The PDK used here is IHP SG13G2 with a modified .lib file: the timing, capacitance and power values were changed, while the .lef, .gds and wire RC files are unchanged. All results below are for the modified .lib, and differ from what the original PDK gives.

==> src/rtl/addsub_arbiter.sv <==
// Round-robin arbiter sharing one saturating add/sub unit among NUM_REQ requesters.
// Optional macro ADDSUB_ARB_FLAGS_EN adds registered negative/zero flags (rsp_n, rsp_z).
module addsub_arbiter #(
    parameter int NUM_REQ = 4,
    parameter int ID_W    = 2
) (
    input  logic                    clk,
    input  logic                    rst,
    input  logic [NUM_REQ-1:0]      req_valid,
    output logic [NUM_REQ-1:0]      req_ready,
    input  logic [16*NUM_REQ-1:0]   req_a,
    input  logic [16*NUM_REQ-1:0]   req_b,
    input  logic [NUM_REQ-1:0]      req_sub,
    output logic                    rsp_valid,
    input  logic                    rsp_ready,
    output logic [ID_W-1:0]         rsp_id,
    output logic [15:0]             rsp_sum,
`ifdef ADDSUB_ARB_FLAGS_EN
    output logic                    rsp_n,
    output logic                    rsp_z,
`endif
    output logic [15:0]             alu_a,
    output logic [15:0]             alu_b,
    output logic                    alu_sub,
    input  logic [15:0]             alu_sum
);

    typedef enum logic [1:0] {
        IDLE = 2'd0,
        BUSY = 2'd1,
        DONE = 2'd2
    } state_t;

    state_t state, state_nxt;

    // last_grant doubles as the id register: it always holds the owner of the in-flight op.
    logic [ID_W-1:0]    last_grant;
    logic               grant_found;
    logic [ID_W-1:0]    grant_idx;
    logic [NUM_REQ-1:0] grant_oh;
    logic [15:0]        sel_a;
    logic [15:0]        sel_b;
    logic               sel_sub;

    // Round-robin scan starting just after the last granted requester.
    always_comb begin
        // NOTE: every always_comb target gets a default first so no path leaves it unassigned (no latch).
        grant_found = 1'b0;
        grant_idx   = '0;
        grant_oh    = '0;
        sel_a       = '0;
        sel_b       = '0;
        sel_sub     = 1'b0;
        for (int k = 1; k <= NUM_REQ; k++) begin
            for (int i = 0; i < NUM_REQ; i++) begin
                if (!grant_found && req_valid[i] && (i == (int'(last_grant) + k) % NUM_REQ)) begin
                    grant_found = 1'b1;
                    grant_idx   = ID_W'(i);
                    grant_oh[i] = 1'b1;
                    sel_a       = req_a[16*i +: 16];
                    sel_b       = req_b[16*i +: 16];
                    sel_sub     = req_sub[i];
                end
            end
        end
    end

    always_ff @(posedge clk) begin
        // NOTE: sequential state uses non-blocking assignments so every register samples pre-edge values.
        if (rst) state <= IDLE;
        else     state <= state_nxt;
    end

    always_comb begin
        state_nxt = state;
        case (state)
            IDLE:    if (grant_found) state_nxt = BUSY;
            BUSY:    state_nxt = DONE;
            DONE:    if (rsp_ready) state_nxt = IDLE;
            default: state_nxt = IDLE;
        endcase
    end

    always_comb begin
        req_ready = (state == IDLE) ? grant_oh : '0;
        rsp_valid = (state == DONE);
    end

    always_ff @(posedge clk) begin
        if (rst) begin
            last_grant <= ID_W'(NUM_REQ - 1);
            alu_a      <= '0;
            alu_b      <= '0;
            alu_sub    <= 1'b0;
            rsp_id     <= '0;
            rsp_sum    <= '0;
`ifdef ADDSUB_ARB_FLAGS_EN
            rsp_n      <= 1'b0;
            rsp_z      <= 1'b0;
`endif
        end else begin
            if (state == IDLE && grant_found) begin
                last_grant <= grant_idx;
                alu_a      <= sel_a;
                alu_b      <= sel_b;
                alu_sub    <= sel_sub;
            end
            if (state == BUSY) begin
                rsp_sum <= alu_sum;
                rsp_id  <= last_grant;
`ifdef ADDSUB_ARB_FLAGS_EN
                rsp_n   <= alu_sum[15];
                rsp_z   <= (alu_sum == 16'h0000);
`endif
            end
        end
    end

endmodule

==> config.mk <==
export PLATFORM = ihp-sg13g2
export DESIGN_NAME = addsub_arbiter
export DESIGN_NICKNAME = d
export VERILOG_FILES = /design/src/rtl/addsub_arbiter.sv
export SDC_FILE = /design/constraint.sdc
export NUM_CORES = 1
export LEC_CHECK = 0
export BUFFER_PORTS_ARGS = -buffer_cell sg13g2_buf_2
export CAP_MARGIN = 40
export CORE_AREA = 35 35 127 175
export CTS_CLUSTER_DIAMETER = 150
export DETAILED_ROUTE_END_ITERATION = 8
export DIE_AREA = 0 0 162 210
export HOLD_SLACK_MARGIN = 0.08
export LIB_FILES = /design/modified/sg13g2_stdcell_typ_1p20V_25C.lib
export PLACE_DENSITY = 0.81
export SYNTH_ARGS = -nofsm -noshare
export SYNTH_HDL_FRONTEND = slang
export SYNTH_SLANG_ARGS = --single-unit
==> constraint.sdc <==
create_clock -name clk -period 1.7 [get_ports clk]
set_input_delay 0.085 -clock clk [delete_from_list [all_inputs] [get_ports clk]]
set_output_delay 0.085 -clock clk [all_outputs]
set_load 0.005 [all_outputs]
==> ihp-sg13g2_excerpts/config.mk <==
# From ihp-sg13g2/config.mk (excerpt)
# A value set with ?= is a default, which the design's own settings replace.
export DONT_USE_CELLS += \
sg13g2_lgcp_1 \
sg13g2_sighold \
sg13g2_slgcp_1 \
sg13g2_dfrbp_2
export IO_PLACER_V ?= Metal2
export IO_PLACER_H ?= Metal3
export MIN_ROUTING_LAYER    ?= Metal2
export MAX_ROUTING_LAYER    ?= Metal5
==> ihp-sg13g2_excerpts/tech.lef <==
# From ihp-sg13g2/lef/sg13g2_tech.lef (excerpt)
LAYER Metal2
  TYPE ROUTING ;
  DIRECTION VERTICAL ;
  PITCH 0.48 ;
  WIDTH 0.20 ;
END Metal2
LAYER Metal3
  TYPE ROUTING ;
  DIRECTION HORIZONTAL ;
  PITCH 0.42 ;
  WIDTH 0.20 ;
END Metal3
LAYER Metal4
  TYPE ROUTING ;
  DIRECTION VERTICAL ;
  PITCH 0.48 ;
  WIDTH 0.20 ;
END Metal4
LAYER Metal5
  TYPE ROUTING ;
  DIRECTION HORIZONTAL ;
  PITCH 0.42 ;
  WIDTH 0.20 ;
END Metal5
# From ihp-sg13g2/lef/sg13g2_stdcell.lef (excerpt)
SITE CoreSite
  CLASS CORE ;
  SIZE 0.48 BY 3.78 ;
END CoreSite
==> ihp-sg13g2_excerpts/setRC.tcl <==
# From ihp-sg13g2/setRC.tcl (excerpt)
# kohm/um and pF/um, for estimates until the routed wires are extracted.
set_layer_rc -layer Metal2 -resistance 2.53519E-03 -capacitance 1.69121E-04
set_layer_rc -layer Metal3 -resistance 1.54329E-03 -capacitance 1.82832E-04
set_layer_rc -layer Metal4 -resistance 6.31424E-04 -capacitance 1.66454E-04
set_layer_rc -layer Metal5 -resistance 6.84051E-04 -capacitance 8.57431E-05
set_wire_rc -signal -resistance 2.07259E-03 -capacitance 1.73072E-04
set_wire_rc -clock -resistance 2.48603E-03 -capacitance 1.44812E-04
==> ihp-sg13g2_excerpts/modified/cells.lib <==
/* modified .lib: these are not the original PDK's values */
/* An excerpt, not the whole library; the values are the modified ones that the flow read. It holds,
   for a selection of cell families, the type with the most total area after synthesis of run 1. It
   also covers part of the worst setup path after layout of run 1. Some of that path's arcs have
   their delay table, with only the index points near the path's slews and loads. Where several
   tables fit an arc's edges, the slowest sets its delay; tables that set no delay on this path are
   left out. The other tables are samples, cut to their first index points. Other cells, attributes
   and tables are omitted. */
/* /design/modified/sg13g2_stdcell_typ_1p20V_25C.lib (modified) */
library (sg13g2_stdcell_typ_1p20V_25C) {
  delay_model : table_lookup;
  capacitive_load_unit (1,pf);
  leakage_power_unit : "1pW";
  time_unit : "1ns";
  voltage_unit : "1V";
  nom_voltage : 1.2;
  power_lut_template (POWER_7x7ds1) {
    variable_1 : input_transition_time;
    variable_2 : total_output_net_capacitance;
  }
  lu_table_template (TIMING_DELAY_7x7ds1) {
    variable_1 : input_net_transition;
    variable_2 : total_output_net_capacitance;
  }
  power_lut_template (passive_POWER_7x1ds1) {
    variable_1 : input_transition_time;
  }
  cell (sg13g2_a221oi_1) {
    area : 14.5152;
    cell_leakage_power : 137.335;
    pin (Y) {
      direction : "output";
      function : "!((A1*A2)+(B1*B2)+C1)";
      timing () {
        related_pin : "B1";
        timing_sense : negative_unate;
        timing_type : combinational;
        when : "(A1 * !A2 * B2 * !C1)";
        cell_rise (TIMING_DELAY_7x7ds1) {
          index_1 ("0.0186, 0.0966, 0.174");
          index_2 ("0.001, 0.0234");
          values ( \
            "0.142199, 0.441386", \
            "0.181936, 0.485666", \
            "0.210963, 0.524356" \
          );
        }
      }
      internal_power () {
        related_pin : "C1";
        rise_power (POWER_7x7ds1) {
          index_1 ("0.0186, 0.0966, 0.174");
          index_2 ("0.001, 0.0234, 0.039");
          values ( \
            "0.00254203, 0.00275516, 0.00275587", \
            "0.00244429, 0.00259215, 0.00261574", \
            "0.0025361, 0.00259553, 0.00257515" \
          );
        }
      }
    }
    pin (A1) {
      direction : "input";
      capacitance : 0.00275889;
    }
    pin (A2) {
      direction : "input";
      capacitance : 0.0027923;
    }
    pin (B1) {
      direction : "input";
      capacitance : 0.00271981;
    }
    pin (B2) {
      direction : "input";
      capacitance : 0.00280915;
    }
    pin (C1) {
      direction : "input";
      capacitance : 0.00265599;
    }
  }
  cell (sg13g2_and2_1) {
    area : 9.072;
    cell_leakage_power : 55.044;
    pin (X) {
      direction : "output";
      function : "(A*B)";
      timing () {
        related_pin : "A";
        timing_sense : positive_unate;
        timing_type : combinational;
        cell_rise (TIMING_DELAY_7x7ds1) {
          index_1 ("0.0186, 0.0966, 0.174");
          index_2 ("0.001, 0.0234, 0.039");
          values ( \
            "0.0815459, 0.166151, 0.219906", \
            "0.121139, 0.206941, 0.260603", \
            "0.147122, 0.23394, 0.287879" \
          );
        }
      }
    }
    pin (A) {
      direction : "input";
      capacitance : 0.0022883;
    }
    pin (B) {
      direction : "input";
      capacitance : 0.00228251;
    }
  }
  cell (sg13g2_buf_1) {
    area : 7.2576;
    cell_leakage_power : 71.7061;
    pin (X) {
      direction : "output";
      function : "A";
    }
    pin (A) {
      direction : "input";
      capacitance : 0.00230866;
    }
  }
  cell (sg13g2_buf_2) {
    area : 9.072;
    pin (X) {
      direction : "output";
      function : "A";
      timing () {
        related_pin : "A";
        timing_sense : positive_unate;
        timing_type : combinational;
        cell_rise (TIMING_DELAY_7x7ds1) {
          index_1 ("0.0186, 0.0966");
          index_2 ("0.001, 0.0468");
          values ( \
            "0.0577503, 0.129988", \
            "0.0963137, 0.169665" \
          );
        }
      }
    }
    pin (A) {
      direction : "input";
      capacitance : 0.00267165;
    }
  }
  cell (sg13g2_dfrbpq_1) {
    area : 48.9888;
    cell_leakage_power : 326.73;
    pin (Q) {
      direction : "output";
      function : "IQ";
    }
    pin (CLK) {
      direction : "input";
      capacitance : 0.00329592;
      internal_power () {
        rise_power (passive_POWER_7x1ds1) {
          index_1 ("0.0186, 0.0966, 0.174");
          values ( \
            "0.0079537, 0.00767556, 0.00769457" \
          );
        }
      }
    }
    pin (D) {
      direction : "input";
      capacitance : 0.00168935;
    }
    pin (RESET_B) {
      direction : "input";
      capacitance : 0.00605313;
    }
    ff (IQ,IQN) {
      clear : "RESET_B'";
      clocked_on : "CLK";
      next_state : "D";
    }
  }
  cell (sg13g2_dfrbpq_2) {
    area : 50.8032;
    pin (Q) {
      direction : "output";
      function : "IQ";
      timing () {
        related_pin : "CLK";
        timing_sense : non_unate;
        timing_type : rising_edge;
        cell_rise (TIMING_DELAY_7x7ds1) {
          index_1 ("0.0186, 0.0966");
          index_2 ("0.001, 0.0468");
          values ( \
            "0.224422, 0.320588", \
            "0.274738, 0.370892" \
          );
        }
      }
    }
    pin (CLK) {
      direction : "input";
      capacitance : 0.00330708;
    }
    pin (D) {
      direction : "input";
      capacitance : 0.0016937;
    }
    pin (RESET_B) {
      direction : "input";
      capacitance : 0.00610556;
    }
    ff (IQ,IQN) {
      clear : "RESET_B'";
      clocked_on : "CLK";
      next_state : "D";
    }
  }
  cell (sg13g2_inv_1) {
    area : 5.4432;
    cell_leakage_power : 29.6115;
    pin (Y) {
      direction : "output";
      function : "!(A)";
    }
    pin (A) {
      direction : "input";
      capacitance : 0.00263805;
    }
  }
  cell (sg13g2_inv_2) {
    area : 7.2576;
    pin (Y) {
      direction : "output";
      function : "!(A)";
      timing () {
        related_pin : "A";
        timing_sense : negative_unate;
        timing_type : combinational;
        cell_fall (TIMING_DELAY_7x7ds1) {
          index_1 ("0.0186, 0.0966");
          index_2 ("0.001, 0.0468");
          values ( \
            "0.0250891, 0.103917", \
            "0.0496162, 0.170011" \
          );
        }
      }
    }
    pin (A) {
      direction : "input";
      capacitance : 0.00522089;
    }
  }
  cell (sg13g2_nand2_1) {
    area : 7.2576;
    cell_leakage_power : 63.3716;
    pin (Y) {
      direction : "output";
      function : "!(A*B)";
      timing () {
        related_pin : "A";
        timing_sense : negative_unate;
        timing_type : combinational;
        cell_rise (TIMING_DELAY_7x7ds1) {
          index_1 ("0.0186, 0.0966, 0.174");
          index_2 ("0.001, 0.0234");
          values ( \
            "0.0215821, 0.0825173", \
            "0.0415203, 0.123037", \
            "0.0514703, 0.155143" \
          );
        }
      }
      internal_power () {
        related_pin : "B";
        rise_power (POWER_7x7ds1) {
          index_1 ("0.0186, 0.0966");
          index_2 ("0.001, 0.0234");
          values ( \
            "0.00166879, 0.00179501", \
            "0.00153828, 0.00167855" \
          );
        }
      }
    }
    pin (A) {
      direction : "input";
      capacitance : 0.00297251;
    }
    pin (B) {
      direction : "input";
      capacitance : 0.00306746;
    }
  }
  cell (sg13g2_nor2b_1) {
    area : 9.072;
    cell_leakage_power : 83.3651;
    pin (Y) {
      direction : "output";
      function : "!(A+!B_N)";
      timing () {
        related_pin : "A";
        timing_sense : negative_unate;
        timing_type : combinational;
        cell_rise (TIMING_DELAY_7x7ds1) {
          index_1 ("0.0186, 0.0966");
          index_2 ("0.001, 0.0234, 0.039");
          values ( \
            "0.0480379, 0.2286, 0.351228", \
            "0.0792256, 0.27657, 0.399354" \
          );
        }
      }
    }
    pin (A) {
      direction : "input";
      capacitance : 0.00289425;
    }
    pin (B_N) {
      direction : "input";
      capacitance : 0.00224327;
    }
  }
  cell (sg13g2_o21ai_1) {
    area : 9.072;
    cell_leakage_power : 58.2544;
    pin (Y) {
      direction : "output";
      function : "!((A1+A2)*B1)";
      timing () {
        related_pin : "A1";
        timing_sense : negative_unate;
        timing_type : combinational;
        cell_rise (TIMING_DELAY_7x7ds1) {
          index_1 ("0.0186, 0.0966, 0.174");
          index_2 ("0.001, 0.0234");
          values ( \
            "0.0741941, 0.248226", \
            "0.105837, 0.284196", \
            "0.126411, 0.314979" \
          );
        }
      }
    }
    pin (A1) {
      direction : "input";
      capacitance : 0.0034727;
    }
    pin (A2) {
      direction : "input";
      capacitance : 0.00344082;
    }
    pin (B1) {
      direction : "input";
      capacitance : 0.00330592;
    }
  }
  cell (sg13g2_or2_1) {
    area : 9.072;
    cell_leakage_power : 51.7028;
    pin (X) {
      direction : "output";
      function : "(A+B)";
      timing () {
        related_pin : "A";
        timing_sense : positive_unate;
        timing_type : combinational;
        cell_rise (TIMING_DELAY_7x7ds1) {
          index_1 ("0.0186, 0.0966, 0.174");
          index_2 ("0.001, 0.0234");
          values ( \
            "0.0698947, 0.151703", \
            "0.115978, 0.198435", \
            "0.145696, 0.229231" \
          );
        }
      }
    }
    pin (A) {
      direction : "input";
      capacitance : 0.00244406;
    }
    pin (B) {
      direction : "input";
      capacitance : 0.00227415;
    }
  }
  cell (sg13g2_tiehi) {
    area : 7.2576;
    cell_leakage_power : 48.1949;
    pin (L_HI) {
      direction : "output";
      function : "1";
    }
  }
}
Results with the modified .lib:
After elaboration in Yosys (flattened, before gate mapping)
Index checks and enable logic that the tools add are counted.
{ "op_classes": {"addsub": 4, "mul": 0, "div": 0, "magnitude_cmp": 0, "n_eq_ne": 16, "n_shift": 0, "muxes": 98, "n_bitwise": 4, "n_reduce_logical": 57} }
{ "op_table": {"columns": ["op", "count"], "rows": [
  ["16-bit 2-to-1 mux", 32],
  ["32-bit zero test", 4],
  ["1-bit 2-to-1 mux", 48],
  ["1-bit logical AND", 32],
  ["2-bit 2-to-1 mux", 16],
  ["3-bit == test (first input constant)", 8],
  ["1-bit zero test", 15],
  ["2-bit by 3-bit == test with 1-bit output (first input constant)", 4],
  ["2-bit OR reduction", 4],
  ["2-bit one-hot mux with 3 select lines", 1],
  ["2-bit by 1-bit adder with 2-bit output (second input constant)", 2],
  ["2-bit adder (second input constant)", 2],
  ["1-bit bitwise AND (first input constant)", 4],
  ["4-bit 2-to-1 mux", 1],
  ["2-bit by 1-bit == test with 1-bit output (second input constant)", 1],
  ["2-bit == test (second input constant)", 1],
  ["2-bit zero test", 1],
  ["2-bit by 1-bit inequality test with 1-bit output (second input constant)", 1],
  ["2-bit inequality test (second input constant)", 1],
  ["2-bit AND reduction", 1]
]} }
{ "totals": {"regBits": 55, "latchBits": 0, "ramBits": 0, "rom_bits": 0, "inputBits": 155, "out_inout_bits": 56, "elab_cells": 186, "n_memories": 0} }

Logic depth before layout (Yosys ltp)
Gate-level depths: netlist of run 1.
{ "logic_depth": {"depth_word": 68, "ltp_mapped": 8, "ltp_nobuf": 5} }

Least setup slack after synthesis of run 1
Ideal clock, no wire load.
{ "synth_timing": {"path_kind": "reg-to-reg", "startpoint": "reg last_grant[1]", "endpoint": "reg alu_a[5]", "setup_ns": 0.209, "t_arrival_ns": 1.253, "required_time_ns": 1.491, "setup_slack_ns": 0.238, "path_stages_with_launch": 8, "synth_period_minus_slack_ns": 1.462, "path_cell_list": "dfrbpq_1 > inv_2 > a21o_1 > a221oi_1 > buf_1 > buf_2 > a221oi_1 > a221oi_1"} }
{ "synth_via": {"elab_chain_cells": 67, "elab_cells_between_ends": 107, "cone_classes": "add/sub (4); eq/ne (12); mux (32); bitwise (4); reduce/logical (55)"} }
{ "synth_rtl": {"columns": ["item", "line", "text"], "rows": [
  ["start: declaration", "37", "logic [ID_W-1:0] last_grant;"],
  ["start signal: assignment", "91", "last_grant <= ID_W'(NUM_REQ - 1);"],
  ["start signal: assignment", "103", "last_grant <= grant_idx;"],
  ["2-bit by 1-bit adder with 2-bit output", "56", "if (!grant_found && req_valid[i] && (i == (int'(last_grant) + k) % NUM_REQ)) begin"],
  ["2-bit OR reduction (no line)", null, null],
  ["1-bit bitwise AND (no line)", null, null],
  ["32-bit zero test", "56", null],
  ["1-bit logical AND", "56", null],
  ["1-bit 2-to-1 mux", "56", null],
  ["1-bit zero test", "56", null],
  ["1-bit logical AND (2 in series)", "56", null],
  ["(+48 left out)", null, null],
  ["1-bit 2-to-1 mux", "56", null],
  ["1-bit zero test", "56", null],
  ["1-bit logical AND (2 in series)", "56", null],
  ["1-bit 2-to-1 mux", "56", null],
  ["1-bit zero test", "56", null],
  ["1-bit logical AND (2 in series)", "56", null],
  ["1-bit 2-to-1 mux", "56", null],
  ["1-bit logical AND", "102", "if (state == IDLE && grant_found) begin"],
  ["end signal: assignment", "104", "alu_a <= sel_a;"],
  ["end: declaration", "22", "output logic [15:0] alu_a,"]
]} }
Parallel ways exist; a longest one is shown, timed or not.
A chain may end at the register's enable or synchronous reset.

Worst setup path in the final report of run 1
{ "layout_timing": {"startpoint": "reg last_grant[1]", "endpoint": "reg alu_a[8]"} }
Same word-level chain as after synthesis.

Use of the excerpt's cells after synthesis of run 1
{ "synth_cell_usage": {"columns": ["lib_cell", "count", "total_area_um2"], "rows": [
  ["dfrbpq_1", 55, 2694.4],
  ["a221oi_1", 65, 943.5],
  ["nand2_1", 42, 304.8],
  ["inv_1", 36, 196.0],
  ["buf_1", 18, 130.6],
  ["buf_2", 12, 108.9],
  ["o21ai_1", 9, 81.6],
  ["and2_1", 6, 54.4],
  ["nor2b_1", 5, 45.4],
  ["or2_1", 2, 18.1],
  ["inv_2", 2, 14.5],
  ["tiehi", 1, 7.3],
  ["types not in the excerpt (15)", 86, 940.4],
  ["all cells", 339, 5539.9]
]} }

Cell delays on the worst setup path of the routed design of run 1
Extracted parasitics: loads include the wires, and delays are computed at the effective capacitance, not at the whole load.
{ "layout_launch": {"path_kind": "reg-to-reg", "launch_clk_at_ns": 0.2463} }
{ "layout_arcs": {"columns": ["lib_cell", "pins", "edge_in_out", "input_wire_delay_ns", "in_slew_ns", "fanout", "load_cap_pF", "cell_delay_ns", "t_out_ns"], "rows": [
  ["dfrbpq_2", "CLK -> Q", "rise -> rise", 0.0000, 0.0557, 4, 0.0184, 0.2848, 0.5310],
  ["inv_2", "A -> Y", "rise -> fall", 0.0001, 0.0668, 2, 0.0078, 0.0558, 0.5870],
  ["a21o_1", "A1 -> X", "fall -> fall", 0.0001, 0.0370, 1, 0.0036, 0.1588, 0.7459],
  ["a221oi_1", "B1 -> Y", "fall -> rise", 0.0000, 0.0437, 1, 0.0055, 0.2151, 0.9610],
  ["buf_4", "A -> X", "rise -> rise", 0.0000, 0.2032, 5, 0.0459, 0.1940, 1.1551],
  ["buf_2", "A -> X", "rise -> rise", 0.0005, 0.0682, 6, 0.0295, 0.1274, 1.2830],
  ["a221oi_1", "B1 -> Y", "rise -> fall", 0.0005, 0.0723, 1, 0.0044, 0.1234, 1.4069],
  ["a221oi_1", "B2 -> Y", "fall -> rise", 0.0000, 0.1165, 1, 0.0054, 0.2702, 1.6771]
]} }
{ "layout_capture": {"t_arrival_ns": 1.6772, "required_time_ns": 1.7228, "setup_slack_ns": 0.0456} }

Results with the modified .lib:
==> impl_metrics.json, run 1 <==
{
  "viasPerCell": 5.76,
  "p_leak_nw": 235,
  "dp_hpwl_um": 18200,
  "grt_pass1_vias": 3726,
  "synth.area.mux_share_pct": 0,
  "fp.dieArea_um2": 34000,
  "ys_types": 27,
  "syn_avg_cell_area_um2": 16.3,
  "critPathKind": "flop to flop",
  "cp-start-kind": "flop",
  "initial_core_util_pct": 44.4,
  "num_rows": 36,
  "end_kind": "flop",
  "overflow": 0,
  "mostFrequentLayoutCells": "buf_2 (227), a221oi_1 (65), tiehi (55), dfrbpq_1 (53), nand2_1 (42)",
  "swShare_pct": 29.1,
  "synth_top_area_share_pct": 48.6,
  "fin_setup_tns_ns": 0,
  "p_clk_share_pct": 17.5,
  "area_delta_synth_final_pct": 54.7,
  "clock_sinks": 55,
  "layout_commonest_cell": "buf_2",
  "finalCriticalPeriod_ns": 1.65,
  "critPathMaxFanout": 6,
  "num_io_pins": 211,
  "combPwrFrac_pct": 28.3,
  "drv_fanout": 0,
  "fmax_mhz": 604,
  "cp_data_required_time_ns": 1.72,
  "max_slew.worst_pin.slew_ns": 0.281,
  "clkTransAtPathRegs_ns": 0.06,
  "antenna_found_initial": 0,
  "syn_area_um2": 5540,
  "skew_ns": 0.00464,
  "wl_per_cell_um": 32.7,
  "firstDrtPassIters": 4,
  "slew_headroom_pct": 88.8,
  "power_per_cell_area_nw_per_um2": 313,
  "nets": 813,
  "yosys_warnings": 1,
  "die_x_um": 162,
  "dp_slack_ns": -0.0729,
  "ant_nets": 0,
  "synth_comb_area_leader": "compound AO/OA/AOI/OAI gates",
  "diodes": 0,
  "fp.dieH_um": 210,
  "finalHoldViolations": 0,
  "cp_data_arrival_time_ns": 1.68,
  "initialDrtViolationCount": 296,
  "drv_slew": 0,
  "synth-simple-area-share_pct": 10.8,
  "ir_drop_v": 0.00358,
  "finalSetupViolations": 0,
  "numCtsBuffers": 9,
  "synth_cells": 339,
  "yosysSeqAreaShare_pct": 48.6,
  "port_buffers": 210,
  "hold_class": "input pin to flop",
  "synth_compound_area_share_pct": 30.7,
  "drc": 0,
  "rsz0062_at_grt": "true",
  "cts_max_level": 3,
  "netSwitchingPower_mw": 0.780,
  "grt_max_degree": 9,
  "dr_total_vias": 3783,
  "final.period_utilization_pct": 97.3,
  "p_int_mw": 1.90,
  "synth_xor_area_share_pct": 0,
  "layout-drive-gt1-share_pct": 38.4,
  "power.share.sequential_pct": 54.3,
  "synthTopCellsByArea": "dfrbpq_1 (49%), a221oi_1 (17%), a22oi_1 (6.7%)",
  "root_buffer": "buf_4",
  "routed_wl_um": 21500,
  "ys_ff_latch": 55,
  "taps": 0,
  "core_area_um2": 12500,
  "synth_area_leader_cell": "dfrbpq_1",
  "worst_slack_ns": 0.0456,
  "status": "finished clean",
  "clk_path_buf_depth": 2,
  "grt_usage_pct": 8.10,
  "cts_tree": "done",
  "clock_latency_ns": 0.25,
  "drv_cap": 0,
  "grt_pass1_wl_um": 29500,
  "gp_congestion": 0.625
}
path summary, 6_finish.rpt:
| check | start | endpoint | slack (ns) | depth (start not counted) |
|---|---|---|---|---|
| worst min-delay path | req_a[60] | alu_a[12]$_SDFFE_PP0P_ | 0.15 | 3 |
| worst max register to register | last_grant[1]$_SDFFE_PP1P_ | alu_a[8]$_SDFFE_PP0P_ | 0.05 | 7 |
| worst max-delay path | last_grant[1]$_SDFFE_PP1P_ | alu_a[8]$_SDFFE_PP0P_ | 0.05 | 7 |
| worst min register to register | rsp_sum[10]$_SDFFE_PP0P_ | rsp_sum[10]$_SDFFE_PP0P_ | 0.42 | 2 |
state kept, by name, indices dropped and copies added (netlist names):
name and count:
alu_sub 1, alu_a 16, alu_b 16, rsp_id 2, rsp_sum 16, state 2
last_grant 2
metal layers:
metal   vias up  wire, um  track usage, %
Metal1     1908         -               -
Metal2     1740     10600            19.2
Metal3      130     10100            13.6
Metal4        5       780           0.128
Metal5        -        29               0
power by group through the flow:
stage	Sequential [mW]	Clock (mW)	Combinational (mW)
6_report	1.46	0.469	0.759
5_1_grt	1.47	0.527	0.839
4_1_cts	1.46	0.488	0.730
3_5_place_dp	1.47	0	0.705
3_3_place_gp	1.47	0	0.685
2_1_floorplan	1.47	0	0.332
kinds of logic (layout without fill, tap and decap cells):
family,Yosys count,in the layout
compound gates,138,138
simple gates,73,73
buf+inv,72,336
flops,55,55
other cells,1,55
stage by stage:
| stage | total power, mW | hold WS [ns] | utilization, % | cells | area, um2 |
|---|---|---|---|---|---|
| after floorplan | 1.80 | 0.231 | - | 393 | 5930 |
| after global placement | 2.15 | 0.301 | 64.2 | 624 | 8010 |
| after detailed placement | 2.18 | 0.309 | 64.2 | 624 | 8010 |
| after CTS | 2.67 | 0.126 | 67.8 | 653 | 8460 |
| after global routing | 2.83 | 0.131 | 68.7 | 657 | 8570 |
| final | 2.68 | 0.150 | 68.7 | 657 | 8570 |
synth_stat cells, drive strengths merged:
cell type	count
a221oi	65
dfrbpq	55
nand2	42
inv	38
a22oi	34
buf	34
a21oi	23
o21ai	9
a21o	7
and2	6
nor2b	5
nand2b	4
nor2	4
nand3	3
and4	2
or2	2
and3	1
nand4	1
nor3	1
nor4	1
or3	1
tiehi	1
layout make-up:
type                            count  area (um2)
Multi-Input combinational cell    211        2310
Clock buffer                       10         145
Sequential cell                    55        2700
Timing Repair Buffer              288        2810
Fill cell                         604        3900
Tie cell                           55         399
Inverter                           38         210
repair_timing:
action | CTS | global route
cloned | 0 | 0
setup buffers | 1 | 4
resized for setup | 3 | 13
hold buffers | 18 | 0
pin swaps | 3 | 29
endpoints found under the hold margin | 21 | 0
endpoints found under the setup margin | 13 | 34
worst max-delay path, stage by stage, from the launching register on:
cell and delay [ns]:
dfrbpq_2 0.28, inv_2 0.06, a21o_1 0.16, a221oi_1 0.22, buf_4 0.19, buf_2 0.13
a221oi_1 0.12, a221oi_1 0.27
Note: power is estimated with default switching activity, not from simulation.
==> run 2, diff against run 1 <==
--- a/config.mk
+++ b/config.mk
@@ -7,13 +7,13 @@
 export LEC_CHECK = 0
 export BUFFER_PORTS_ARGS = -buffer_cell sg13g2_buf_2
 export CAP_MARGIN = 40
-export CORE_AREA = 35 35 127 175
+export CORE_AREA = 35 35 131 182
 export CTS_CLUSTER_DIAMETER = 150
 export DETAILED_ROUTE_END_ITERATION = 8
-export DIE_AREA = 0 0 162 210
+export DIE_AREA = 0 0 166 217
 export HOLD_SLACK_MARGIN = 0.08
 export LIB_FILES = /design/modified/sg13g2_stdcell_typ_1p20V_25C.lib
-export PLACE_DENSITY = 0.81
+export PLACE_DENSITY = 0.77
 export SYNTH_ARGS = -nofsm -noshare
 export SYNTH_HDL_FRONTEND = slang
 export SYNTH_SLANG_ARGS = --single-unit
==> constraint.sdc (replaced) <==
create_clock -name clk -period 1.5 [get_ports clk]
set_input_delay 0.075 -clock clk [delete_from_list [all_inputs] [get_ports clk]]
set_output_delay 0.075 -clock clk [all_outputs]
set_load 0.005 [all_outputs]
Results with the modified .lib:
==> impl_metrics.json, run 2 (synthesized netlist as in run 1, its figures left out) <==
{
  "r2r-end": "alu_a[14]$_SDFFE_PP0P_",
  "dp_hpwl_um": 18800,
  "core_area_um2": 13700,
  "p_leak_nw": 293,
  "fp.dieArea_um2": 36000,
  "finalHoldViolations": 0,
  "cpMostUsedCell": "a221oi_1",
  "antenna_found_initial": 0,
  "area_delta_synth_final_pct": 57.4,
  "fmax_mhz": 614,
  "clk_path_buf_depth": 2,
  "skew_ns": 0.00274,
  "fp.dieH_um": 217,
  "hold_start": "alu_sum[9]",
  "nets": 816,
  "cts_tree": "done",
  "viasPerCell": 5.67,
  "diodes": 0,
  "ir_drop_v": 0.00583,
  "root_buffer": "buf_8",
  "initialDrtViolationCount": 221,
  "power_per_cell_area_nw_per_um2": 381,
  "cp-start-kind": "flop",
  "cp_slowest_cell": "dfrbpq_2",
  "crit_path_end": "alu_a[14]$_SDFFE_PP0P_",
  "grt_pass1_wl_um": 29500,
  "rsz0062_at_grt": "true",
  "layout-drive-gt1-share_pct": 39.7,
  "port_buffers": 210,
  "worst_slack_ns": -0.128,
  "firstDrtPassIters": 4,
  "num_io_pins": 211,
  "ff2ff_setup_slack_ns": -0.13,
  "status": "complete, but fails checks",
  "critPathMaxFanout": 8,
  "drc": 0,
  "clock_sinks": 55,
  "crit_chain": "inv_2 -> a21o_1 -> a221oi_1 -> buf_4 -> buf_8 -> a221oi_1 -> a221oi_1",
  "grt_max_degree": 9,
  "mostFrequentLayoutCells": "buf_2 (223), a221oi_1 (65), tiehi (55), dfrbpq_1 (53), buf_1 (47)",
  "layout_commonest_cell": "buf_2",
  "final.period_utilization_pct": 109,
  "cp_data_required_time_ns": 1.46,
  "cts_max_level": 3,
  "max_slew.worst_pin.slew_ns": 0.327,
  "drv_cap": 0,
  "grt_pass1_vias": 3801,
  "critPathMaxStageDelay_ns": 0.29,
  "finalSetupViolations": 33,
  "violations": "setup timing",
  "r2r_cells": 7,
  "drv_fanout": 0,
  "power_mw": 3.32,
  "startpoint": "last_grant[1]$_SDFFE_PP1P_",
  "die_x_um": 166,
  "overflow": 0,
  "routed_wl_um": 21500,
  "hold_class": "input pin to flop",
  "r2r_start": "last_grant[1]$_SDFFE_PP1P_",
  "clkTransAtPathRegs_ns": 0.03,
  "wl_metal3_um": 11100,
  "initial_core_util_pct": 40.4,
  "end_kind": "flop",
  "wl_per_cell_um": 32.5,
  "clock_latency_ns": 0.18,
  "num_rows": 38,
  "ant_nets": 0,
  "taps": 0,
  "critPathKind": "flop to flop",
  "drv_slew": 0,
  "gp_congestion": 0.632,
  "dr_total_vias": 3742,
  "fin_setup_tns_ns": -2.76,
  "wl_metal4_um": 726,
  "numCtsBuffers": 9,
  "slew_headroom_pct": 87.0,
  "grt_usage_pct": 7.59,
  "drt-metal2-wl_um": 9650,
  "reg_top3": "alu_a (16), alu_b (16), rsp_sum (16)",
  "cp_data_arrival_time_ns": 1.58,
  "finalCriticalPeriod_ns": 1.63
}
## run 2: changes by cell type in the layout (fill, tap and decap cells not counted)
cell | before | now
buf_8 | 3 | 25
dlygate4sd3_1 | 18 | 0
buf_1 | 35 | 47
buf_4 | 13 | 4
buf_2 | 227 | 223
a21o_1 | 6 | 7
a21o_2 | 1 | 0
a21oi_1 | 21 | 20
a21oi_2 | 2 | 3
nand2_1 | 42 | 41
nand2_2 | 0 | 1
## run 2: worst min-delay path by stage
stage,slack [ns],depth (start not counted),endpoint
CTS,0.1,3,rsp_sum[10]$_SDFFE_PP0P_
detailed placement,0.30,3,rsp_sum[10]$_SDFFE_PP0P_
global placement,0.29,3,rsp_sum[8]$_SDFFE_PP0P_
floorplan,0.22,2,rsp_sum[0]$_SDFFE_PP0P_
global route,0.1,3,rsp_sum[11]$_SDFFE_PP0P_
finish,0.11,3,rsp_sum[9]$_SDFFE_PP0P_
## run 2: repair_timing
| item | in CTS | in global routing |
|---|---|---|
| hold endpoints to repair | 0 | 0 |
| setup buffers | 5 | 6 |
| cloned | 0 | 0 |
| gates resized for setup | 13 | 7 |
| pin swaps | 35 | 24 |
| setup endpoints to repair | 34 | 36 |
| hold buffers | 0 | 0 |
## run 2: per-stage QoR
stage	setup WS [ns]	cells	util (%)	hold WS (ns)	cell area, um2
2_1_floorplan	0.0378	393	-	0.221	5930
3_3_place_gp	-0.0902	641	60.1	0.293	8250
3_5_place_dp	-0.230	641	60.1	0.302	8250
4_1_cts	-0.114	655	62.6	0.0975	8590
5_1_grt	-0.218	660	63.6	0.0952	8720
6_report	-0.128	660	63.6	0.109	8720
## run 2: report_power, final
| part | switching (mW) | internal [mW] |
|---|---|---|
| clock | 0.368 | 0.368 |
| combinational | 0.506 | 0.419 |
| sequential | 0.0650 | 1.60 |
## run 2: metal layers
layer	up-vias	GRT usage, %	share of wire, %
Metal4	0	0.0607	3.4
Metal5	-	0	0
Metal1	1909	-	-
Metal2	1711	16.3	45
Metal3	122	14.2	52
## run 2: area by class of cell
type	instances	area [um2]
fillers	720	5000
repair buffers	291	2880
flip-flops and latches	55	2700
multi-input cells	211	2310
tie cells	55	399
clock buffers	10	227
inverters	38	210
## run 2: critical path, delay by kind of cell, from the launching register on
family,cells,cell delay [ns]
compound gates,4,0.74
buf+inv,3,0.38
flops,1,0.29
==> run 3, diff against run 2 <==
--- a/config.mk
+++ b/config.mk
@@ -14,6 +14,7 @@
 export HOLD_SLACK_MARGIN = 0.08
 export LIB_FILES = /design/modified/sg13g2_stdcell_typ_1p20V_25C.lib
 export PLACE_DENSITY = 0.77
+export REMOVE_ABC_BUFFERS = 1
 export SYNTH_ARGS = -nofsm -noshare
 export SYNTH_HDL_FRONTEND = slang
 export SYNTH_SLANG_ARGS = --single-unit
Results with the modified .lib:
==> impl_metrics.json, run 3 (synthesized netlist as in run 1, its figures left out) <==
{
  "wl_per_cell_um": 33.3,
  "num_io_pins": 211,
  "drv_cap": 0,
  "skew_ns": 0.00355,
  "cp_slowest_cell": "a221oi_1",
  "end_kind": "flop",
  "clock_latency_ns": 0.18,
  "cp_data_arrival_time_ns": 1.63,
  "grt_pass1_wl_um": 30700,
  "grt_pass1_vias": 3753,
  "reg_top3": "alu_a (16), alu_b (16), rsp_sum (16)",
  "postCtsHoldBufs": 0,
  "initial_core_util_pct": 40.4,
  "diodes": 0,
  "initialDrtViolationCount": 283,
  "routed_wl_um": 22300,
  "dp_hpwl_um": 19200,
  "num_rows": 38,
  "ir_drop_v": 0.00872,
  "ff2ff_setup_slack_ns": -0.18,
  "hold_class": "input pin to flop",
  "clock_sinks": 55,
  "die_x_um": 166,
  "cp-start-kind": "flop",
  "clk_path_buf_depth": 2,
  "clkTransAtPathRegs_ns": 0.04,
  "critPathMaxStageDelay_ns": 0.26,
  "drc": 0,
  "layout_commonest_cell": "buf_2",
  "crit_chain": "inv_2 -> a21o_1 -> a221oi_1 -> buf_2 -> buf_8 -> buf_8 -> a221oi_1 -> a221oi_1",
  "dp_slack_ns": -0.203,
  "cts_tree": "done",
  "gp_congestion": 0.622,
  "layout-drive-gt1-share_pct": 40.4,
  "r2r-end": "alu_b[11]$_SDFFE_PP0P_",
  "rsz0062_at_grt": "true",
  "violations": "setup timing",
  "cp_data_required_time_ns": 1.46,
  "overflow": 0,
  "r2r_cells": 8,
  "taps": 0,
  "drv_fanout": 0,
  "area_delta_synth_final_pct": 62.2,
  "finalCriticalPeriod_ns": 1.68,
  "crit_path_end": "alu_b[11]$_SDFFE_PP0P_",
  "fmax_mhz": 596,
  "startpoint": "last_grant[1]$_SDFFE_PP1P_",
  "r2r_start": "last_grant[1]$_SDFFE_PP1P_",
  "slew_headroom_pct": 90.5,
  "finalHoldWorstSlack_ns": 0.107,
  "fp.dieH_um": 217,
  "nets": 826,
  "grt_max_degree": 9,
  "worst_slack_ns": -0.177,
  "numCtsBuffers": 9,
  "dp.cells": 637,
  "cpMostUsedCell": "a221oi_1",
  "drv_slew": 0,
  "status": "complete, but fails checks",
  "port_buffers": 210,
  "ant_nets": 0,
  "antenna_found_initial": 0,
  "critPathKind": "flop to flop",
  "final.period_utilization_pct": 112,
  "instances_no_fill": 670,
  "core_area_um2": 13700,
  "finalHoldViolations": 0,
  "power_mw": 3.41,
  "cts_max_level": 3,
  "p_leak_nw": 280,
  "finalSetupViolations": 34,
  "mostFrequentLayoutCells": "buf_2 (224), a221oi_1 (65), tiehi (55), dfrbpq_1 (54), buf_1 (49)",
  "fp.dieArea_um2": 36000,
  "grt_usage_pct": 7.90,
  "root_buffer": "buf_8",
  "viasPerCell": 5.77,
  "critPathMaxFanout": 4,
  "firstDrtPassIters": 4,
  "max_slew.worst_pin.slew_ns": 0.238,
  "dr_total_vias": 3868,
  "power_per_cell_area_nw_per_um2": 379
}
[run 3: changes by cell type in the layout (fill, tap and decap cells not counted), sizes merged]
cell | previous run | this run
buf | 301 | 311
[run 3: where the power goes]
group,switching [mW],internal (mW)
Clock,0.380,0.368
Combinational,0.530,0.474
Sequential,0.0608,1.60
[run 3: layer usage]
metal | GRT usage, % | wire [um] | share of wire, % | vias up
Metal5 | 0 | 4 | 0.018 | -
Metal2 | 19.9 | 11600 | 52 | 1757
Metal1 | - | - | - | 1935
Metal4 | 0.461 | 1130 | 5.1 | 2
Metal3 | 12.1 | 9540 | 43 | 174
[run 3: per-stage QoR]
step | util [%] | setup TNS, ns | instance area, um2
global route | 65.5 | -6.86 | 8990
CTS | 64.7 | -2.62 | 8880
detailed placement | 60.4 | -3.76 | 8290
finish | 65.5 | -3.60 | 8990
floorplan | - | -49.81 | 5610
global placement | 60.4 | -1.57 | 8290
[run 3: final cells by class]
class                      instances  area, um2
fill                             720       4730
multi-input combinational        211       2320
timing repair buffer             301       3140
tie                               55        399
inverter                          38        210
sequential                        55       2700
clock buffer                      10        227
[run 3: what timing repair did]
item,4_1_cts,5_1_grt
setup buffers,20,5
gates resized for setup,27,12
endpoints found under the setup margin,36,37
pin swaps,51,29
[run 3: how the worst min path moves through the flow]
stage / slack (ns) / start / end / depth (start not counted)
2_1_floorplan: 0.15 / rst / rsp_id[0]$_SDFFE_PP0P_ / 1
4_1_cts: 0.1 / alu_sum[2] / rsp_sum[2]$_SDFFE_PP0P_ / 3
3_3_place_gp: 0.29 / alu_sum[2] / rsp_sum[2]$_SDFFE_PP0P_ / 3
3_5_place_dp: 0.30 / alu_sum[2] / rsp_sum[2]$_SDFFE_PP0P_ / 3
5_1_grt: 0.1 / alu_sum[2] / rsp_sum[2]$_SDFFE_PP0P_ / 3
6_report: 0.11 / alu_sum[2] / rsp_sum[2]$_SDFFE_PP0P_ / 3
[run 3: critical path: cells and delay by family, from the launching register on]
| family | cells | cell delay, ns |
|---|---|---|
| flops | 1 | 0.25 |
| compound gates | 4 | 0.78 |
| buf+inv | 4 | 0.41 |
